### src/rtl/muldiv_unit.sv
`default_nettype none
// ============================================================================
// Module   : muldiv_unit
// Purpose  : Iterative RV32M multiply/divide execute unit. Sits beside the
//            ALU in EX. Multiplies with a one-bit-per-cycle shift-add and
//            divides with a one-bit-per-cycle restoring divider. Sign fix-up
//            is applied in a separate cycle. Divide-by-zero and signed
//            overflow finish without any iteration cycles.
// Ports    : clk       clock, rising edge
//            rst       synchronous active-high reset
//            i_start   issue request, sampled only while idle
//            i_funct3  0 MUL,1 MULH,2 MULHSU,3 MULHU,4 DIV,5 DIVU,6 REM,7 REMU
//            i_rs1     operand A, captured on an accepted start
//            i_rs2     operand B, captured on an accepted start
//            i_flush   abort the in-flight op
//            o_busy    high in every state except IDLE (pipeline stall)
//            o_done    one-cycle pulse, o_result valid
//            o_result  result, held until the next completed op
// Revision : 1.0 - initial release
// ============================================================================
module muldiv_unit #(
  parameter int XLEN = 32
) (
  input  logic            clk,
  input  logic            rst,
  input  logic            i_start,
  input  logic [2:0]      i_funct3,
  input  logic [XLEN-1:0] i_rs1,
  input  logic [XLEN-1:0] i_rs2,
  input  logic            i_flush,
  output logic            o_busy,
  output logic            o_done,
  output logic [XLEN-1:0] o_result
);

  localparam int                 c_CNT_W    = $clog2(XLEN);
  localparam logic [c_CNT_W-1:0] c_CNT_LAST = c_CNT_W'(XLEN - 1);
  localparam logic [XLEN-1:0]    c_SMIN     = {1'b1, {(XLEN-1){1'b0}}};

  typedef enum logic [1:0] {
    S_IDLE = 2'd0,
    S_CALC = 2'd1,
    S_FIX  = 2'd2,
    S_DONE = 2'd3
  } state_t;

  state_t               r_state;
  state_t               w_next;
  logic [2:0]           r_funct3;
  logic [XLEN-1:0]      r_op;       // multiplicand or divisor magnitude
  logic [2*XLEN-1:0]    r_prod;     // product, or {remainder, dividend/quotient}
  logic [c_CNT_W-1:0]   r_cnt;
  logic                 r_neg_q;    // operand signs differ
  logic                 r_neg_r;    // dividend negative
  logic [XLEN-1:0]      r_result;

  // ---------------- operand decode (IDLE) ----------------
  logic            w_is_div, w_a_signed, w_b_signed, w_a_neg, w_b_neg;
  logic            w_div0, w_ovf, w_special, w_accept;
  logic [XLEN-1:0] w_a_mag, w_b_mag, w_special_res;

  assign w_is_div   = i_funct3[2];
  assign w_a_signed = (i_funct3 == 3'd1) || (i_funct3 == 3'd2) ||
                      (i_funct3 == 3'd4) || (i_funct3 == 3'd6);
  assign w_b_signed = (i_funct3 == 3'd1) || (i_funct3 == 3'd4) || (i_funct3 == 3'd6);
  assign w_a_neg    = w_a_signed & i_rs1[XLEN-1];
  assign w_b_neg    = w_b_signed & i_rs2[XLEN-1];
  assign w_a_mag    = w_a_neg ? -i_rs1 : i_rs1;
  assign w_b_mag    = w_b_neg ? -i_rs2 : i_rs2;

  assign w_div0     = w_is_div & (i_rs2 == '0);
  // Signed overflow only exists for DIV/REM (funct3[0]==0 within the divide group).
  assign w_ovf      = w_is_div & ~i_funct3[0] & (i_rs1 == c_SMIN) & (i_rs2 == '1);
  assign w_special  = w_div0 | w_ovf;
  assign w_accept   = (r_state == S_IDLE) & i_start & ~i_flush;

  always_comb begin
    w_special_res = '0;
    if (w_div0) begin
      w_special_res = i_funct3[1] ? i_rs1 : '1;
    end else if (w_ovf) begin
      w_special_res = i_funct3[1] ? '0 : i_rs1;
    end
  end

  // ---------------- iteration step (CALC) ----------------
  logic [XLEN:0]     w_mul_sum, w_trial;
  logic [2*XLEN-1:0] w_mul_next, w_div_next;

  // Shift-add: conditionally add the multiplicand to the upper half, then
  // shift the whole accumulator right; the multiplier drains out the bottom.
  assign w_mul_sum  = {1'b0, r_prod[2*XLEN-1:XLEN]} + (r_prod[0] ? {1'b0, r_op} : '0);
  assign w_mul_next = {w_mul_sum, r_prod[XLEN-1:1]};

  // Restoring divide: trial-subtract the divisor from the shifted partial
  // remainder; the quotient bit enters at the bottom as the dividend shifts out.
  assign w_trial    = r_prod[2*XLEN-1:XLEN-1] - {1'b0, r_op};
  assign w_div_next = w_trial[XLEN] ? {r_prod[2*XLEN-2:0], 1'b0}
                                    : {w_trial[XLEN-1:0], r_prod[XLEN-2:0], 1'b1};

  // ---------------- sign fix-up (FIX) ----------------
  logic [2*XLEN-1:0] w_prod_fix;
  logic [XLEN-1:0]   w_quo_fix, w_rem_fix, w_fix_res;

  assign w_prod_fix = r_neg_q ? -r_prod : r_prod;
  assign w_quo_fix  = r_neg_q ? -r_prod[XLEN-1:0] : r_prod[XLEN-1:0];
  assign w_rem_fix  = r_neg_r ? -r_prod[2*XLEN-1:XLEN] : r_prod[2*XLEN-1:XLEN];

  always_comb begin
    w_fix_res = '0;
    case (r_funct3)
      3'd0:                w_fix_res = w_prod_fix[XLEN-1:0];
      3'd1, 3'd2, 3'd3:    w_fix_res = w_prod_fix[2*XLEN-1:XLEN];
      3'd4, 3'd5:          w_fix_res = w_quo_fix;
      default:             w_fix_res = w_rem_fix;
    endcase
  end

  // ---------------- FSM ----------------
  always_ff @(posedge clk) begin
    if (rst) r_state <= S_IDLE;
    else     r_state <= w_next;
  end

  always_comb begin
    w_next = r_state;
    case (r_state)
      S_IDLE: if (i_start && !i_flush) w_next = w_special ? S_DONE : S_CALC;
      S_CALC: begin
        if (i_flush)                  w_next = S_IDLE;
        else if (r_cnt == c_CNT_LAST) w_next = S_FIX;
      end
      S_FIX:   w_next = i_flush ? S_IDLE : S_DONE;
      S_DONE:  w_next = S_IDLE;
      default: w_next = S_IDLE;
    endcase
  end

  // ---------------- datapath ----------------
  always_ff @(posedge clk) begin
    if (rst) begin
      r_funct3 <= '0;
      r_op     <= '0;
      r_prod   <= '0;
      r_cnt    <= '0;
      r_neg_q  <= 1'b0;
      r_neg_r  <= 1'b0;
      r_result <= '0;
    end else begin
      case (r_state)
        S_IDLE: begin
          if (w_accept) begin
            r_funct3 <= i_funct3;
            r_cnt    <= '0;
            r_neg_q  <= w_a_neg ^ w_b_neg;
            r_neg_r  <= w_a_neg;
            r_op     <= w_is_div ? w_b_mag : w_a_mag;
            r_prod   <= {{XLEN{1'b0}}, (w_is_div ? w_a_mag : w_b_mag)};
            if (w_special) r_result <= w_special_res;
          end
        end
        S_CALC: begin
          r_prod <= r_funct3[2] ? w_div_next : w_mul_next;
          r_cnt  <= r_cnt + c_CNT_W'(1);
        end
        S_FIX: begin
          if (!i_flush) r_result <= w_fix_res;
        end
        default: ;
      endcase
    end
  end

  assign o_busy   = (r_state != S_IDLE);
  assign o_done   = (r_state == S_DONE);
  assign o_result = r_result;

endmodule
`default_nettype wire

### config.mk
export PLATFORM = asap7
export DESIGN_NAME = muldiv_unit
export DESIGN_NICKNAME = d
export VERILOG_FILES = /design/src/rtl/muldiv_unit.sv
export SDC_FILE = /design/constraint.sdc
export NUM_CORES = 1
export LEC_CHECK = 0
export BUFFER_PORTS_ARGS = -buffer_cell BUFx2_ASAP7_75t_R
export CORE_MARGIN = 1.5
export CORE_UTILIZATION = 35
export CORNER = WC
export CTS_BUF_LIST = BUFx8_ASAP7_75t_R
export DETAILED_ROUTE_END_ITERATION = 12
export GPL_ROUTABILITY_DRIVEN = 0
export PLACE_DENSITY_LB_ADDON = 0.12
export SETUP_SLACK_MARGIN = 2.0
export SYNTH_ARGS = -nofsm -noshare
export SYNTH_HDL_FRONTEND = slang
export SYNTH_SLANG_ARGS = --single-unit
### constraint.sdc
# times in ps, capacitances in fF
create_clock -name clk -period 900 [get_ports clk]
set_input_delay 90 -clock clk [delete_from_list [all_inputs] [get_ports clk]]
set_output_delay 90 -clock clk [all_outputs]
set_load 0.5 [all_outputs]
# After elaboration in Yosys (flattened, before gate mapping)
# Cells that the tools add are included.
# word_totals
input_bits,71
reg_bits,140
word_cells,96
output_inout_bits,34
# classes
n_reduce_logical,19
eq_ne,20
mux,29
add_sub_neg,8
bitwise_logic,12
# ops
cell,count
32-bit two-way mux,14
64-bit two-way mux,4
32-bit negator,4
64-bit one-hot mux with 2 select lines,1
32-bit one-hot mux with 3 select lines,1
32-bit == test (second input constant),2
64-bit negator,1
32-bit one-hot mux with 2 select lines,1
32-bit by 32-bit adder with 33-bit output,1
33-bit by 32-bit subtractor with 33-bit output,1
32-bit zero test,1
3-bit == test (second input constant),4
2-bit two-way mux,5
5-bit one-hot mux with 2 select lines,1
3-bit by 2-bit == test with 1-bit output (second input constant),3
1-bit AND,8
2-bit one-hot mux with 4 select lines,1
3-bit by 1-bit == test with 1-bit output (second input constant),2
2-bit inequality test (second input constant),3
2-bit AND reduction,3
2-bit nonzero test,3
5-bit by 1-bit adder with 5-bit output (second input constant),1
5-bit == test (second input constant),1
1-bit logical OR,5
other kinds (15),17

# Longest topological paths before layout
# Gate-level depths: netlist of run 1.
# depth
word_depth,9
depth_mapped,20
depth_no_buf,12

# Least setup slack after synthesis of run 1
# OpenSTA, ideal clock, no wires.
# synth_path
kind,reg-to-reg
startpoint,register r_prod[0]
endpoint,register r_prod[61]
t_required_ps,872.4
setup_slack_ps,-84.7
n_path_buf,8
synth_period_minus_slack_ps,984.7
stages_incl_launch_ff,21
arrival_time_ps,957.1
path_cell_list,DFFHQNx1 > BUFx2 > BUFx2 > BUFx2 > BUFx2 > BUFx2 > BUFx2 > BUFx2 > OR2x2 > FAx1 > INVx1 > OR4x1 > OA21x2 > AO21x1 > AO21x1 > OA211x2 > OR3x1 > AND3x1 > OAI21x1 > AO32x1 > BUFx2
# synth_via
elab_chain_cells,4
# synth_lines
item,line,source
start: declaration,51,logic [2*XLEN-1:0] r_prod;
start signal: assignment,158,"r_prod <= {{XLEN{1'b0}}, (w_is_div ? w_a_mag : w_b_mag)};"
start signal: assignment,163,r_prod <= r_funct3[2] ? w_div_next : w_mul_next;
32-bit two-way mux,92,"assign w_mul_sum = {1'b0, r_prod[2*XLEN-1:XLEN]} + (r_prod[0] ? {1'b0, r_op} : '0);"
32-bit by 32-bit adder with 33-bit output,92,
64-bit two-way mux,163,
64-bit one-hot mux with 2 select lines,150,case (r_state)
# Every way passes these cells.
# A chain may end at the register's enable or synchronous reset.

# Worst setup path in the final report of run 1
# layout_path
startpoint,register r_prod[0]
endpoint,register r_prod[63]
# Same word-level chain as after synthesis.

==> results.txt, run 1 <==
----------------------------------------------------
[Run status]
  Result of the run ... completed

[Detailed routing]
  WL final ... 9920 µm
  Overall via count from detail_route ... 24400
  First-pass DRT Iterations ... 6
  Routed length per instance ... 3.67 µm
  DRC ... 0
  First-iteration detailed-routing DRC count ... 633
  Via density ... 9.02
  Final ANT Viol Nets ... 0

[Clock network]
  CTS resizes ... 0
  Clock transition at path regs ... 29 ps
  Root buffer cell ... BUFx8_ASAP7_75t_R
  TritonCTS clock tree ... done
  Setup repair bufs after CTS ... 0
  Clk buf depth ... 2
  Clock sink count ... 140
  Depth of the CTS H-tree ... 4
  Hold_buf cts ... 0
  Worst skew pair latency ... 102 ps
  Total CTS buffers ... 17

[Global route]
  GRT overflow ... 0
  Wire length of the first global-routing pass ... 13800 µm
  Largest net degree at the start of global routing ... 89
  Vias in the first global route ... 20500
  Total Routing Usage GR ... 0.116

[Die]
  Die height ... 31.4 µm
  Initial core utilization ... 0.355
  Row Count ... 104
  I/O pin count ... 105
  Die Area ... 988 µm²
  Core region area ... 798 µm²
  DIE WIDTH ... 31.4 µm

[Placed design]
  Number of I/O port buffers ... 104
  Placement-stage worst setup slack ... 47.2 ps
  HPWL after DPL ... 7810 µm
  Placed instance area ... 286 µm²

[Pwr]
  Static power due to leakage ... 4.04 µW
  Worst voltage drop across the vdd grid ... 956 µV
  Power per standard cell area ... 1910 mW/mm²

[Synthesis]
  Share of the yosys chip area belonging to registers ... 0.144
  Number of cells produced by synthesis ... 2478
  Synth unique cells ... 43
  Primary flip-flop cell chosen by synthesis mapping ... DFFHQNx1_ASAP7_75t_R
  Net count after synthesis ... 2551
  Synth Cell Area ... 283 µm²
  Post-synthesis register bit count ... 140
  Number of warnings reported in the yosys synthesis log ... 1
  Post-synth ARST share ... 0
  Mean cell area of the mapped netlist ... 0.114 µm²

[Setup path]
  Worst Path Required ... 973 ps
  Delay contributed by the slowest stage of the critical path ... 127 ps
  Critical path's slowest cell ... DFFHQNx3_ASAP7_75t_R
  Critical path class ... register to register
  Worst setup EP type ... register
  List of cells traversed by the critical path ... BUFx6f > OR2x2 > FAx1 > INVx1 > OR4x1 > OA21x2 > AO21x1 > AO21x1 > OA211x2 > OR3x1 > AO21x1 > AO221x1 > AOI21x1
  Highest net fanout along the worst path ... 49
  Crit start category ... register
  Critical path arrival ... 872 ps
  Most frequent CP cell ... AO21x1_ASAP7_75t_R

[Timing]
  Final Skew ... 9.79 ps
  Measured slew at the worst slew-check pin ... 284 ps
  Final Critical Period ... 799 ps
  # setup viols final ... 0
  Worst-case headroom to the max-slew limit ... 0.114
  Worst Hold Slack ... 14.3 ps
  Count of pins over their slew limit ... 0
  Setup repair after global routing missed its margin ... no
  Post-route worst setup slack ... 101 ps
  Setup Total Neg Slack ... 0 ps
  Maximum clock frequency ... 1250 MHz
  Final Hold Fails ... 0
  Post-route fraction of the period consumed by the critical path ... 0.888

[Layout]
  Storage cell area ... 40.9 µm²
  Share of cells above drive strength 1 ... 0.481
  Fraction of the core area covered by cells at the end of the flow ... 0.365
  Area occupied by multi-input gates ... 214 µm²
  Growth of design area from synthesis to finish ... 2.97%
  Final-stage net count ... 2504
  Post-route design area ... 291 µm²
  Fill cells ... 4130
  Number of inserted diodes ... 0

[Worst hold path]
  Worst hold path type ... primary input to register

[Run]
  Count of max-cap constraint violations ... 0

----------------------------------------------------
[worst max-delay path: cells and delay by family, from the launching register on]
family / cells / cell delay [ps]
AOI/OAI and AO/OA: 7 / 296
adders and majority gates: 1 / 46
buffers and inverters: 2 / 106
DFF: 1 / 127
and+or+nand+nor: 3 / 178
[final cells by class]
| cell class | count | share of cell area |
|---|---|---|
| clock inverter | 14 | 0.00746 |
| clock buffer | 18 | 0.0108 |
| inverter | 148 | 0.0225 |
| tap | 261 | 0.0261 |
| sequential | 140 | 0.140 |
| timing repair buffer | 225 | 0.0581 |
| multi-input combinational | 1899 | 0.735 |
[sequential cells by signal, indices dropped and copies added (netlist names)]
register and count:
r_neg_r 1, o_result 32, r_funct3 3, r_op 32
r_state 2, r_cnt 5, r_neg_q 1, r_prod 64
[Yosys cell counts, drive strengths merged, types with 26 or more instances]
master	number	area, µm²
AO221	30	4.37
AND2	126	11.0
XNOR2	260	41.7
AO21	169	14.8
AND3	86	7.52
OR3	138	12.1
OR2	77	6.74
OR4	44	4.49
MAJ	27	3.54
OA211	168	19.6
DFFHQN	140	40.8
OA21	161	16.4
AO32	27	3.15
OR5	26	3.03
BUF	291	21.6
AND4	48	4.90
INV	148	6.47
OAI21	40	4.67
AOI21	43	5.02
XOR2	26	4.17
NOR2	82	7.17
AOI211	26	4.55
NAND2	162	14.2
[report_power, final]
group	internal (µW)	switching, µW
clock network	60.2	70.3
logic	123	130
registers	156	13.8
[cell families after synthesis]
family          after synthesis  share of synthesized area
compound gates              764                      0.315
xor+xnor                    286                      0.162
fa+ha+maj                    29                     0.0140
buf+inv                     439                     0.0993
flops                       140                      0.144
simple gates                820                      0.266
[cells in the final DEF, fill, tap and decap left out, types with 6 or more instances in the layout]
cell                  synthesis  layout
AND2x2_ASAP7_75t_R          126     126
AND3x1_ASAP7_75t_R           86      86
AND4x1_ASAP7_75t_R           48      48
AND5x1_ASAP7_75t_R           21      21
AO21x1_ASAP7_75t_R          168     167
AO221x1_ASAP7_75t_R          30      30
AO222x2_ASAP7_75t_R          22      22
AO22x1_ASAP7_75t_R           25      25
AO32x1_ASAP7_75t_R           27      27
AOI211x1_ASAP7_75t_R         26      26
AOI21x1_ASAP7_75t_R          43      43
BUFx2_ASAP7_75t_R           272     206
BUFx3_ASAP7_75t_R            16      13
BUFx8_ASAP7_75t_R             0      18
DFFHQNx1_ASAP7_75t_R        140     136
INVx1_ASAP7_75t_R           148     145
MAJx2_ASAP7_75t_R            27      27
NAND2x1_ASAP7_75t_R         162     162
NOR2x1_ASAP7_75t_R           82      82
OA211x2_ASAP7_75t_R         168     168
OA21x2_ASAP7_75t_R          161     161
OA22x2_ASAP7_75t_R           12      12
OA31x2_ASAP7_75t_R            9       9
OAI21x1_ASAP7_75t_R          40      40
OAI22x1_ASAP7_75t_R           6       6
OR2x2_ASAP7_75t_R            77      77
OR3x1_ASAP7_75t_R           138     138
OR4x1_ASAP7_75t_R            44      44
OR5x1_ASAP7_75t_R            26      26
XNOR2x2_ASAP7_75t_R         260     260
XOR2x2_ASAP7_75t_R           26      26
[layer usage]
layer	vias up	track usage	wire length (µm)
M6	0	0	15
M7	-	0	0
M2	13900	0.278	4020
M5	4	0.0205	220
M1	8738	-	-
M3	1642	0.232	4770
M4	142	0.0316	897
[through the flow]
step	total power (µW)	instances
floorplan	385	2478
global placement	428	2673
detailed placement	429	2673
CTS	556	2705
global route	572	2705
finish	557	2705
[path summary, 6_finish.rpt]
kind                                    to  slack (ps)        from  depth (start not counted)
worst max-delay path            r_prod[63]         101   r_prod[0]                         13
worst max register to register  r_prod[63]         101   r_prod[0]                         13
worst min register to register  r_prod[45]         104  r_prod[45]                          1
worst min-delay path            r_state[1]          14     i_flush                          2
No activity file was read; power rests on OpenSTA's default activity.
==> run 2, diff against run 1 <==
--- a/config.mk
+++ b/config.mk
@@ -6,12 +6,15 @@
 export NUM_CORES = 1
 export LEC_CHECK = 0
 export BUFFER_PORTS_ARGS = -buffer_cell BUFx2_ASAP7_75t_R
+export CELL_PAD_IN_SITES_DETAIL_PLACEMENT = 0
+export CELL_PAD_IN_SITES_GLOBAL_PLACEMENT = 2
 export CORE_MARGIN = 1.5
 export CORE_UTILIZATION = 35
 export CORNER = WC
 export CTS_BUF_LIST = BUFx8_ASAP7_75t_R
 export DETAILED_ROUTE_END_ITERATION = 12
 export GPL_ROUTABILITY_DRIVEN = 0
+export MAX_ROUTING_LAYER = M5
 export PLACE_DENSITY_LB_ADDON = 0.12
 export SETUP_SLACK_MARGIN = 2.0
 export SYNTH_ARGS = -nofsm -noshare
==> results.txt, run 2 (synthesis gave the netlist of run 1 again) <==
----------------------------------------------------
[Layout]
  Storage cell area ... 40.9 µm² (unchanged)
  Area occupied by multi-input gates ... 214 µm² (unchanged)
  Fraction of the core area covered by cells at the end of the flow ... 0.366 (+0.000768)
  Most frequent cells in the layout ... XNOR2x2_ASAP7_75t_R (260), BUFx2_ASAP7_75t_R (199), OA211x2_ASAP7_75t_R (168)
  Number of inserted diodes ... 0 (unchanged)
  Top register by number of flip-flops ... r_prod
  Fill cells ... 4104 (-0.63%)
  Count of non-filler cells in the finished layout ... 2700 (-0.18%)
  Commonest non-fill, non-tap cell in the layout ... XNOR2x2_ASAP7_75t_R
  Growth of design area from synthesis to finish ... 3.19%
  Final-stage net count ... 2499 (-0.20%)
  Share of cells above drive strength 1 ... 0.480 (-0.00106)
  Number of flip-flops in the largest register ... 64 (unchanged)

[Die]
  Initial core utilization ... 0.355 (unchanged)
  Core region area ... 798 µm² (unchanged)
  Row Count ... 104 (unchanged)
  Die Area ... 988 µm² (unchanged)
  I/O pin count ... 105 (unchanged)
  Die height ... 31.4 µm (unchanged)
  DIE WIDTH ... 31.4 µm (unchanged)

[Worst hold path]
  Worst hold path type ... primary input to register

[Pwr]
  Static power due to leakage ... 4.04 µW (+0.11%)
  Internal ... 342 µW (+0.99%)
  Relative contribution of sequential cells to total power ... 0.304 (-0.002)
  Worst voltage drop across the vdd grid ... 1080 µV (+13%)
  Switching portion of total power ... 0.384 (about the same)
  NetSw ... 216 µW (+0.86%)
  Clock share of power ... 0.245 (+0.011)
  Overall power consumption ... 562 µW (+0.93%)
  Combinational fraction of design power ... 0.451 (-0.009)
  Power per standard cell area ... 1930 mW/mm² (+0.72%)

[Detailed routing]
  Total routed wire length on the M2 layer ... 4210 µm (+4.6%)
  Wire length on M3 ... 4970 µm (+4.3%)
  Via density ... 8.99 (-0.38%)
  First-iteration detailed-routing DRC count ... 651 (+2.8%)
  First-pass DRT Iterations ... 5 (-1)
  Routed length per instance ... 3.76 µm (+2.5%)
  DRC ... 0 (unchanged)
  Final ANT Viol Nets ... 0 (unchanged)
  Overall via count from detail_route ... 24300 (-0.56%)
  M4 Routed Length ... 698 µm (-22%)
  WL final ... 10200 µm (+2.3%)

[Setup path]
  Critical path destination ... o_result[22]
  Worst Path Buf+Inv ... 0 (-2)
  Highest net fanout along the worst path ... 12 (-76%)
  Critical path arrival ... 906 ps (+34 ps)
  Crit-path leading delay family ... simple AND/OR/NAND/NOR gates
  Critical path's slowest cell ... DFFHQNx3_ASAP7_75t_R
  Worst R2R Start ... r_prod[0]
  Delay contributed by the slowest stage of the critical path ... 129 ps (+2 ps)
  Register-to-register path setup slack ... 88 ps (-13 ps)
  Number of cells on the worst reg-to-reg path ... 10 (-3)
  Worst Path Required ... 993 ps (+21 ps)
  Crit path launch ... r_prod[0]
  Worst setup EP type ... register
  Reg-to-reg endpoint ... o_result[22]
  Critical path class ... register to register
  Crit start category ... register
  List of cells traversed by the critical path ... AND5x1 > AND4x1 > AND4x1 > AND3x1 > AO21x1 > OA21x2 > XNOR2x2 > AO21x1 > AO221x1 > OA211x2
  Crit. path cell count ... 10 (-3)

[Global route]
  GRT overflow ... 0 (unchanged)
  Vias in the first global route ... 20700 (+0.80%)
  Wire length of the first global-routing pass ... 14100 µm (+1.9%)
  Total Routing Usage GR ... 0.154 (+0.0381)
  Largest net degree at the start of global routing ... 88 (-1.1%)

[Timing]
  Final Critical Period ... 812 ps (+12.9 ps)
  Setup repair after global routing missed its margin ... no
  Maximum clock frequency ... 1230 MHz (-1.6%)
  Post-route worst setup slack ... 87.8 ps (-12.9 ps)
  Final Hold Fails ... 0 (unchanged)
  Final Skew ... 12.5 ps (+2.71 ps)
  Count of pins over their slew limit ... 0 (unchanged)
  Worst-case headroom to the max-slew limit ... 0.287 (+0.174)
  Measured slew at the worst slew-check pin ... 228 ps (-55.5 ps)
  Post-route fraction of the period consumed by the critical path ... 0.902 (+0.0143)
  Setup Total Neg Slack ... 0 ps (unchanged)
  # setup viols final ... 0 (unchanged)

[Placed design]
  HPWL after DPL ... 7970 µm (+2.1%)
  Number of I/O port buffers ... 104 (unchanged)
  Number of placed instances with taps included ... 2668 (-0.19%)
  Placement-stage worst setup slack ... 31.9 ps (-15.4 ps)

[Clock network]
  Worst skew pair latency ... 105 ps (+3 ps)
  TritonCTS clock tree ... done
  Clock transition at path regs ... 31 ps (+2 ps)
  Hold_buf cts ... 0 (unchanged)
  Root buffer cell ... BUFx8_ASAP7_75t_R
  Depth of the CTS H-tree ... 4 (unchanged)
  Total CTS buffers ... 17 (unchanged)
  Setup repair bufs after CTS ... 0 (unchanged)
  CTS resizes ... 0 (unchanged)
  Clk buf depth ... 2 (unchanged)
  Clock sink count ... 140 (unchanged)

[Run status]
  Result of the run ... completed

[Run]
  Count of max-cap constraint violations ... 0 (unchanged)

----------------------------------------------------
-- run 2: changes by cell type in the layout (fill, tap and decap cells not counted), moves of 2 or more --
| cell | change |
|---|---|
| BUFx2_ASAP7_75t_R | -7 |
| BUFx5_ASAP7_75t_R | +4 |
| CKINVDCx6p67_ASAP7_75t_R | +2 |
| CKINVDCx8_ASAP7_75t_R | +2 |
| INVx3_ASAP7_75t_R | -3 |
| INVx5_ASAP7_75t_R | -4 |
| INVx6_ASAP7_75t_R | +2 |
-- run 2: metrics by stage --
| step | hold slack [ps] | area (µm²) |
|---|---|---|
| 4_1_cts | 5.10 | 292 |
| 5_1_grt | 0.866 | 292 |
| 6_report | 11.5 | 292 |
| 2_1_floorplan | 92.3 | 283 |
| 3_5_place_dp | 106 | 286 |
| 3_3_place_gp | 103 | 286 |
-- run 2: worst min-delay path by stage --
stage / from / end / slack (ps) / cells past startpoint
floorplan: i_flush / r_state[1] / 92 / 1
CTS: i_flush / r_state[1] / 5 / 2
finish: i_flush / r_state[1] / 12 / 2
global route: i_flush / r_state[1] / 0.9 / 2
global placement: r_cnt[3] / r_cnt[3] / 103 / 2
detailed placement: r_cnt[4] / r_cnt[4] / 106 / 2
-- run 2: worst reg2reg max path, stage by stage, from the launching register on --
cell and delay, ps:
DFFHQNx3_ASAP7_75t_R 129, AND5x1_ASAP7_75t_R 104, AND4x1_ASAP7_75t_R 69, AND4x1_ASAP7_75t_R 79, AND3x1_ASAP7_75t_R 122, AO21x1_ASAP7_75t_R 64
OA21x2_ASAP7_75t_R 41, XNOR2x2_ASAP7_75t_R 56, AO21x1_ASAP7_75t_R 39, AO221x1_ASAP7_75t_R 48, OA211x2_ASAP7_75t_R 54
-- run 2: final cells by class --
| cell class | count | share of cell area |
|---|---|---|
| Multi-Input combinational cell | 1899 | 0.733 |
| Sequential cell | 140 | 0.140 |
| Timing Repair Buffer | 220 | 0.0570 |
| Tap cell | 261 | 0.0261 |
| Inverter | 148 | 0.0224 |
| Clock buffer | 19 | 0.0114 |
| Clock inverter | 13 | 0.00989 |
-- run 2: power by group through the flow --
stage | logic [µW] | registers (µW) | clock network [µW]
after floorplan | 217 | 168 | 0
after global placement | 252 | 176 | 0
after detailed placement | 252 | 176 | 0
after CTS | 253 | 171 | 138
after global routing | 263 | 172 | 144
final | 254 | 171 | 138
-- run 2: metal layers --
metal  GRT usage  up-vias  part of all wire
M7             -        -                 0
M6             -        0                 0
M5        0.0255        0             0.027
M4        0.0251      145             0.069
M3         0.243     1365              0.49
M2         0.279    14000              0.41
M1             -     8728                 -
==> run 3, diff against run 2 <==
--- a/config.mk
+++ b/config.mk
@@ -8,7 +8,6 @@
 export BUFFER_PORTS_ARGS = -buffer_cell BUFx2_ASAP7_75t_R
 export CELL_PAD_IN_SITES_DETAIL_PLACEMENT = 0
 export CELL_PAD_IN_SITES_GLOBAL_PLACEMENT = 2
-export CORE_MARGIN = 1.5
 export CORE_UTILIZATION = 35
 export CORNER = WC
 export CTS_BUF_LIST = BUFx8_ASAP7_75t_R
@@ -16,6 +15,7 @@
 export GPL_ROUTABILITY_DRIVEN = 0
 export MAX_ROUTING_LAYER = M5
 export PLACE_DENSITY_LB_ADDON = 0.12
+export RECOVER_POWER = 100
 export SETUP_SLACK_MARGIN = 2.0
 export SYNTH_ARGS = -nofsm -noshare
 export SYNTH_HDL_FRONTEND = slang
==> results.txt, run 3 (synthesis gave the netlist of run 1 again) <==
----------------------------------------------------
[Detailed routing]
  M4 Routed Length ... 708 µm (+1.4%)
  DRC ... 0 (unchanged)
  First-pass DRT Iterations ... 5 (unchanged)
  Wire length on M3 ... 4950 µm (-0.46%)
  WL final ... 10100 µm (-0.69%)
  Final ANT Viol Nets ... 0 (unchanged)
  Via density ... 8.83 (-1.8%)
  Total routed wire length on the M2 layer ... 4260 µm (+1.4%)
  First-iteration detailed-routing DRC count ... 699 (+7.4%)
  Routed length per instance ... 3.72 µm (-1.0%)
  Overall via count from detail_route ... 23900 (-1.4%)

[Timing]
  Count of pins over their slew limit ... 146 (+146)
  Setup repair after global routing missed its margin ... no
  Measured slew at the worst slew-check pin ... 376 ps (+148 ps)
  Worst-case headroom to the max-slew limit ... -0.175 (-0.462)
  Final Critical Period ... 851 ps (+39.3 ps)
  # setup viols final ... 0 (unchanged)
  Final Skew ... 9.32 ps (-3.17 ps)
  Maximum clock frequency ... 1170 MHz (-4.6%)
  Setup Total Neg Slack ... 0 ps (unchanged)
  Final Hold Fails ... 0 (unchanged)
  Post-route fraction of the period consumed by the critical path ... 0.946 (+0.0437)

[Clock network]
  Clock sink count ... 140 (unchanged)
  Root buffer cell ... BUFx8_ASAP7_75t_R
  TritonCTS clock tree ... done
  Total CTS buffers ... 17 (unchanged)
  Hold_buf cts ... 0 (unchanged)
  CTS resizes ... 0 (unchanged)
  Setup repair bufs after CTS ... 0 (unchanged)
  Clk buf depth ... 2 (unchanged)
  Depth of the CTS H-tree ... 4 (unchanged)
  Worst skew pair latency ... 102 ps (-3 ps)
  Clock transition at path regs ... 30 ps (about the same)

[Layout]
  Growth of design area from synthesis to finish ... 3.11% (about the same)
  Most frequent cells in the layout ... XNOR2x2_ASAP7_75t_R (260), BUFx2_ASAP7_75t_R (211), OA211x2_ASAP7_75t_R (168), AO21x1_ASAP7_75t_R (168), NAND2x1_ASAP7_75t_R (162)
  Fill cells ... 4044 (-1.5%)
  Number of inserted diodes ... 0 (unchanged)
  Number of flip-flops in the largest register ... 64 (unchanged)
  Commonest non-fill, non-tap cell in the layout ... XNOR2x2_ASAP7_75t_R
  Share of cells above drive strength 1 ... 0.480 (about the same)
  Post-route design area ... 292 µm² (about the same)
  Top register by number of flip-flops ... r_prod
  Final-stage net count ... 2506 (+0.28%)

[Setup path]
  Most frequent CP cell ... OR4x1_ASAP7_75t_R
  Delay contributed by the slowest stage of the critical path ... 132 ps (+3 ps)
  Critical path's slowest cell ... AO21x1_ASAP7_75t_R
  Worst Path Buf+Inv ... 1 (+1)
  Crit path launch ... i_rs2[0]
  Crit-path leading delay family ... simple AND/OR/NAND/NOR gates
  Worst setup EP type ... register
  Crit start category ... primary input
  List of cells traversed by the critical path ... BUFx2 > OR4x1 > OR5x1 > OR4x1 > OR3x1 > OR4x1 > OR4x1 > AO21x1 > AO21x1 > AO221x1 > OA211x2
  Critical path class ... primary input to register
  Worst Path Required ... 989 ps (-4 ps)
  Highest net fanout along the worst path ... 32 (+20)
  Worst R2R Start ... r_funct3[2]
  Critical path arrival ... 941 ps (+35 ps)

[Pwr]
  NetSw ... 214 µW (-0.69%)
  Clock share of power ... 0.233 (-0.012)
  Static power due to leakage ... 4.04 µW (-0.13%)
  Overall power consumption ... 558 µW (-0.78%)
  Power per standard cell area ... 1910 mW/mm² (-0.70%)
  Internal ... 339 µW (-0.84%)
  Relative contribution of sequential cells to total power ... 0.307 (+0.003)
  Worst voltage drop across the vdd grid ... 943 µV (-13%)
  Combinational fraction of design power ... 0.460 (+0.009)
  Switching portion of total power ... 0.384 (about the same)

[Placed design]
  Placed instance area ... 286 µm² (+0.18%)
  HPWL after DPL ... 7910 µm (-0.74%)
  Number of I/O port buffers ... 104 (unchanged)

[Run status]
  Violated checks ... max-slew violations
  Result of the run ... finished with violations

[Die]
  Die height ... 30.4 µm (-3.2%)
  DIE WIDTH ... 30.4 µm (-3.2%)
  I/O pin count ... 105 (unchanged)
  Row Count ... 105 (+0.96%)
  Die Area ... 926 µm² (-6.3%)
  Initial core utilization ... 0.351 (-0.00338)
  Core region area ... 805 µm² (+0.96%)

[Global route]
  Largest net degree at the start of global routing ... 88 (unchanged)
  GRT overflow ... 0 (unchanged)
  Wire length of the first global-routing pass ... 13900 µm (-1.0%)
  Total Routing Usage GR ... 0.165 (+0.0112)
  Vias in the first global route ... 20300 (-2.0%)

[Worst hold path]
  Worst hold path type ... primary input to register
  Worst min-delay path startpoint ... i_flush

[Run]
  Count of max-cap constraint violations ... 0 (unchanged)

----------------------------------------------------
run 3: cell types whose count changed in the layout (fill, tap and decap cells not counted), sizes merged:
| cell | before | now |
|---|---|---|
| INV | 154 | 157 |
| BUF | 239 | 245 |
| CKINVDC | 7 | 5 |
run 3: stage by stage:
stage / hold WS (ps) / instances / worst slack, ps / utilization
finish: 14.5 / 2709 / 48.5 / 0.362
global route: 4.06 / 2709 / 37.8 / 0.362
CTS: 6.34 / 2709 / 73.1 / 0.362
detailed placement: 99.6 / 2677 / 14.1 / 0.356
global placement: 99.5 / 2677 / 20.6 / 0.356
floorplan: 92.3 / 2478 / 5.22 / -
run 3: layer usage:
metal / vias up / share of wire / GRT usage
M6: 0 / 0 / -
M1: 8742 / - / -
M4: 127 / 0.070 / 0.0288
M7: - / 0 / -
M2: 13700 / 0.42 / 0.309
M3: 1332 / 0.49 / 0.260
M5: 0 / 0.016 / 0.0164
run 3: power by group through the flow:
stage | sequential [µW] | clock [µW] | combinational [µW]
floorplan | 168 | 0 | 217
detailed placement | 176 | 0 | 254
global route | 172 | 137 | 266
finish | 171 | 130 | 257
global placement | 176 | 0 | 254
CTS | 171 | 132 | 255
run 3: area by class of cell:
class | count | area [µm²] | share of cell area
repair buffers | 227 | 17.1 | 0.0585
clock inverters | 14 | 2.41 | 0.00825
multi-input cells | 1899 | 214 | 0.734
clock buffers | 18 | 3.15 | 0.0108
flip-flops and latches | 140 | 40.9 | 0.140
inverters | 148 | 6.52 | 0.0223
well taps | 263 | 7.67 | 0.0263
run 3: final timing paths:
kind / to / slack, ps / cells past startpoint
setup / recovery: o_result[15] / 49 / 11
hold / removal: r_state[1] / 15 / 2
setup reg to reg: r_prod[17] / 69 / 6
hold reg to reg: r_op[3] / 100 / 1
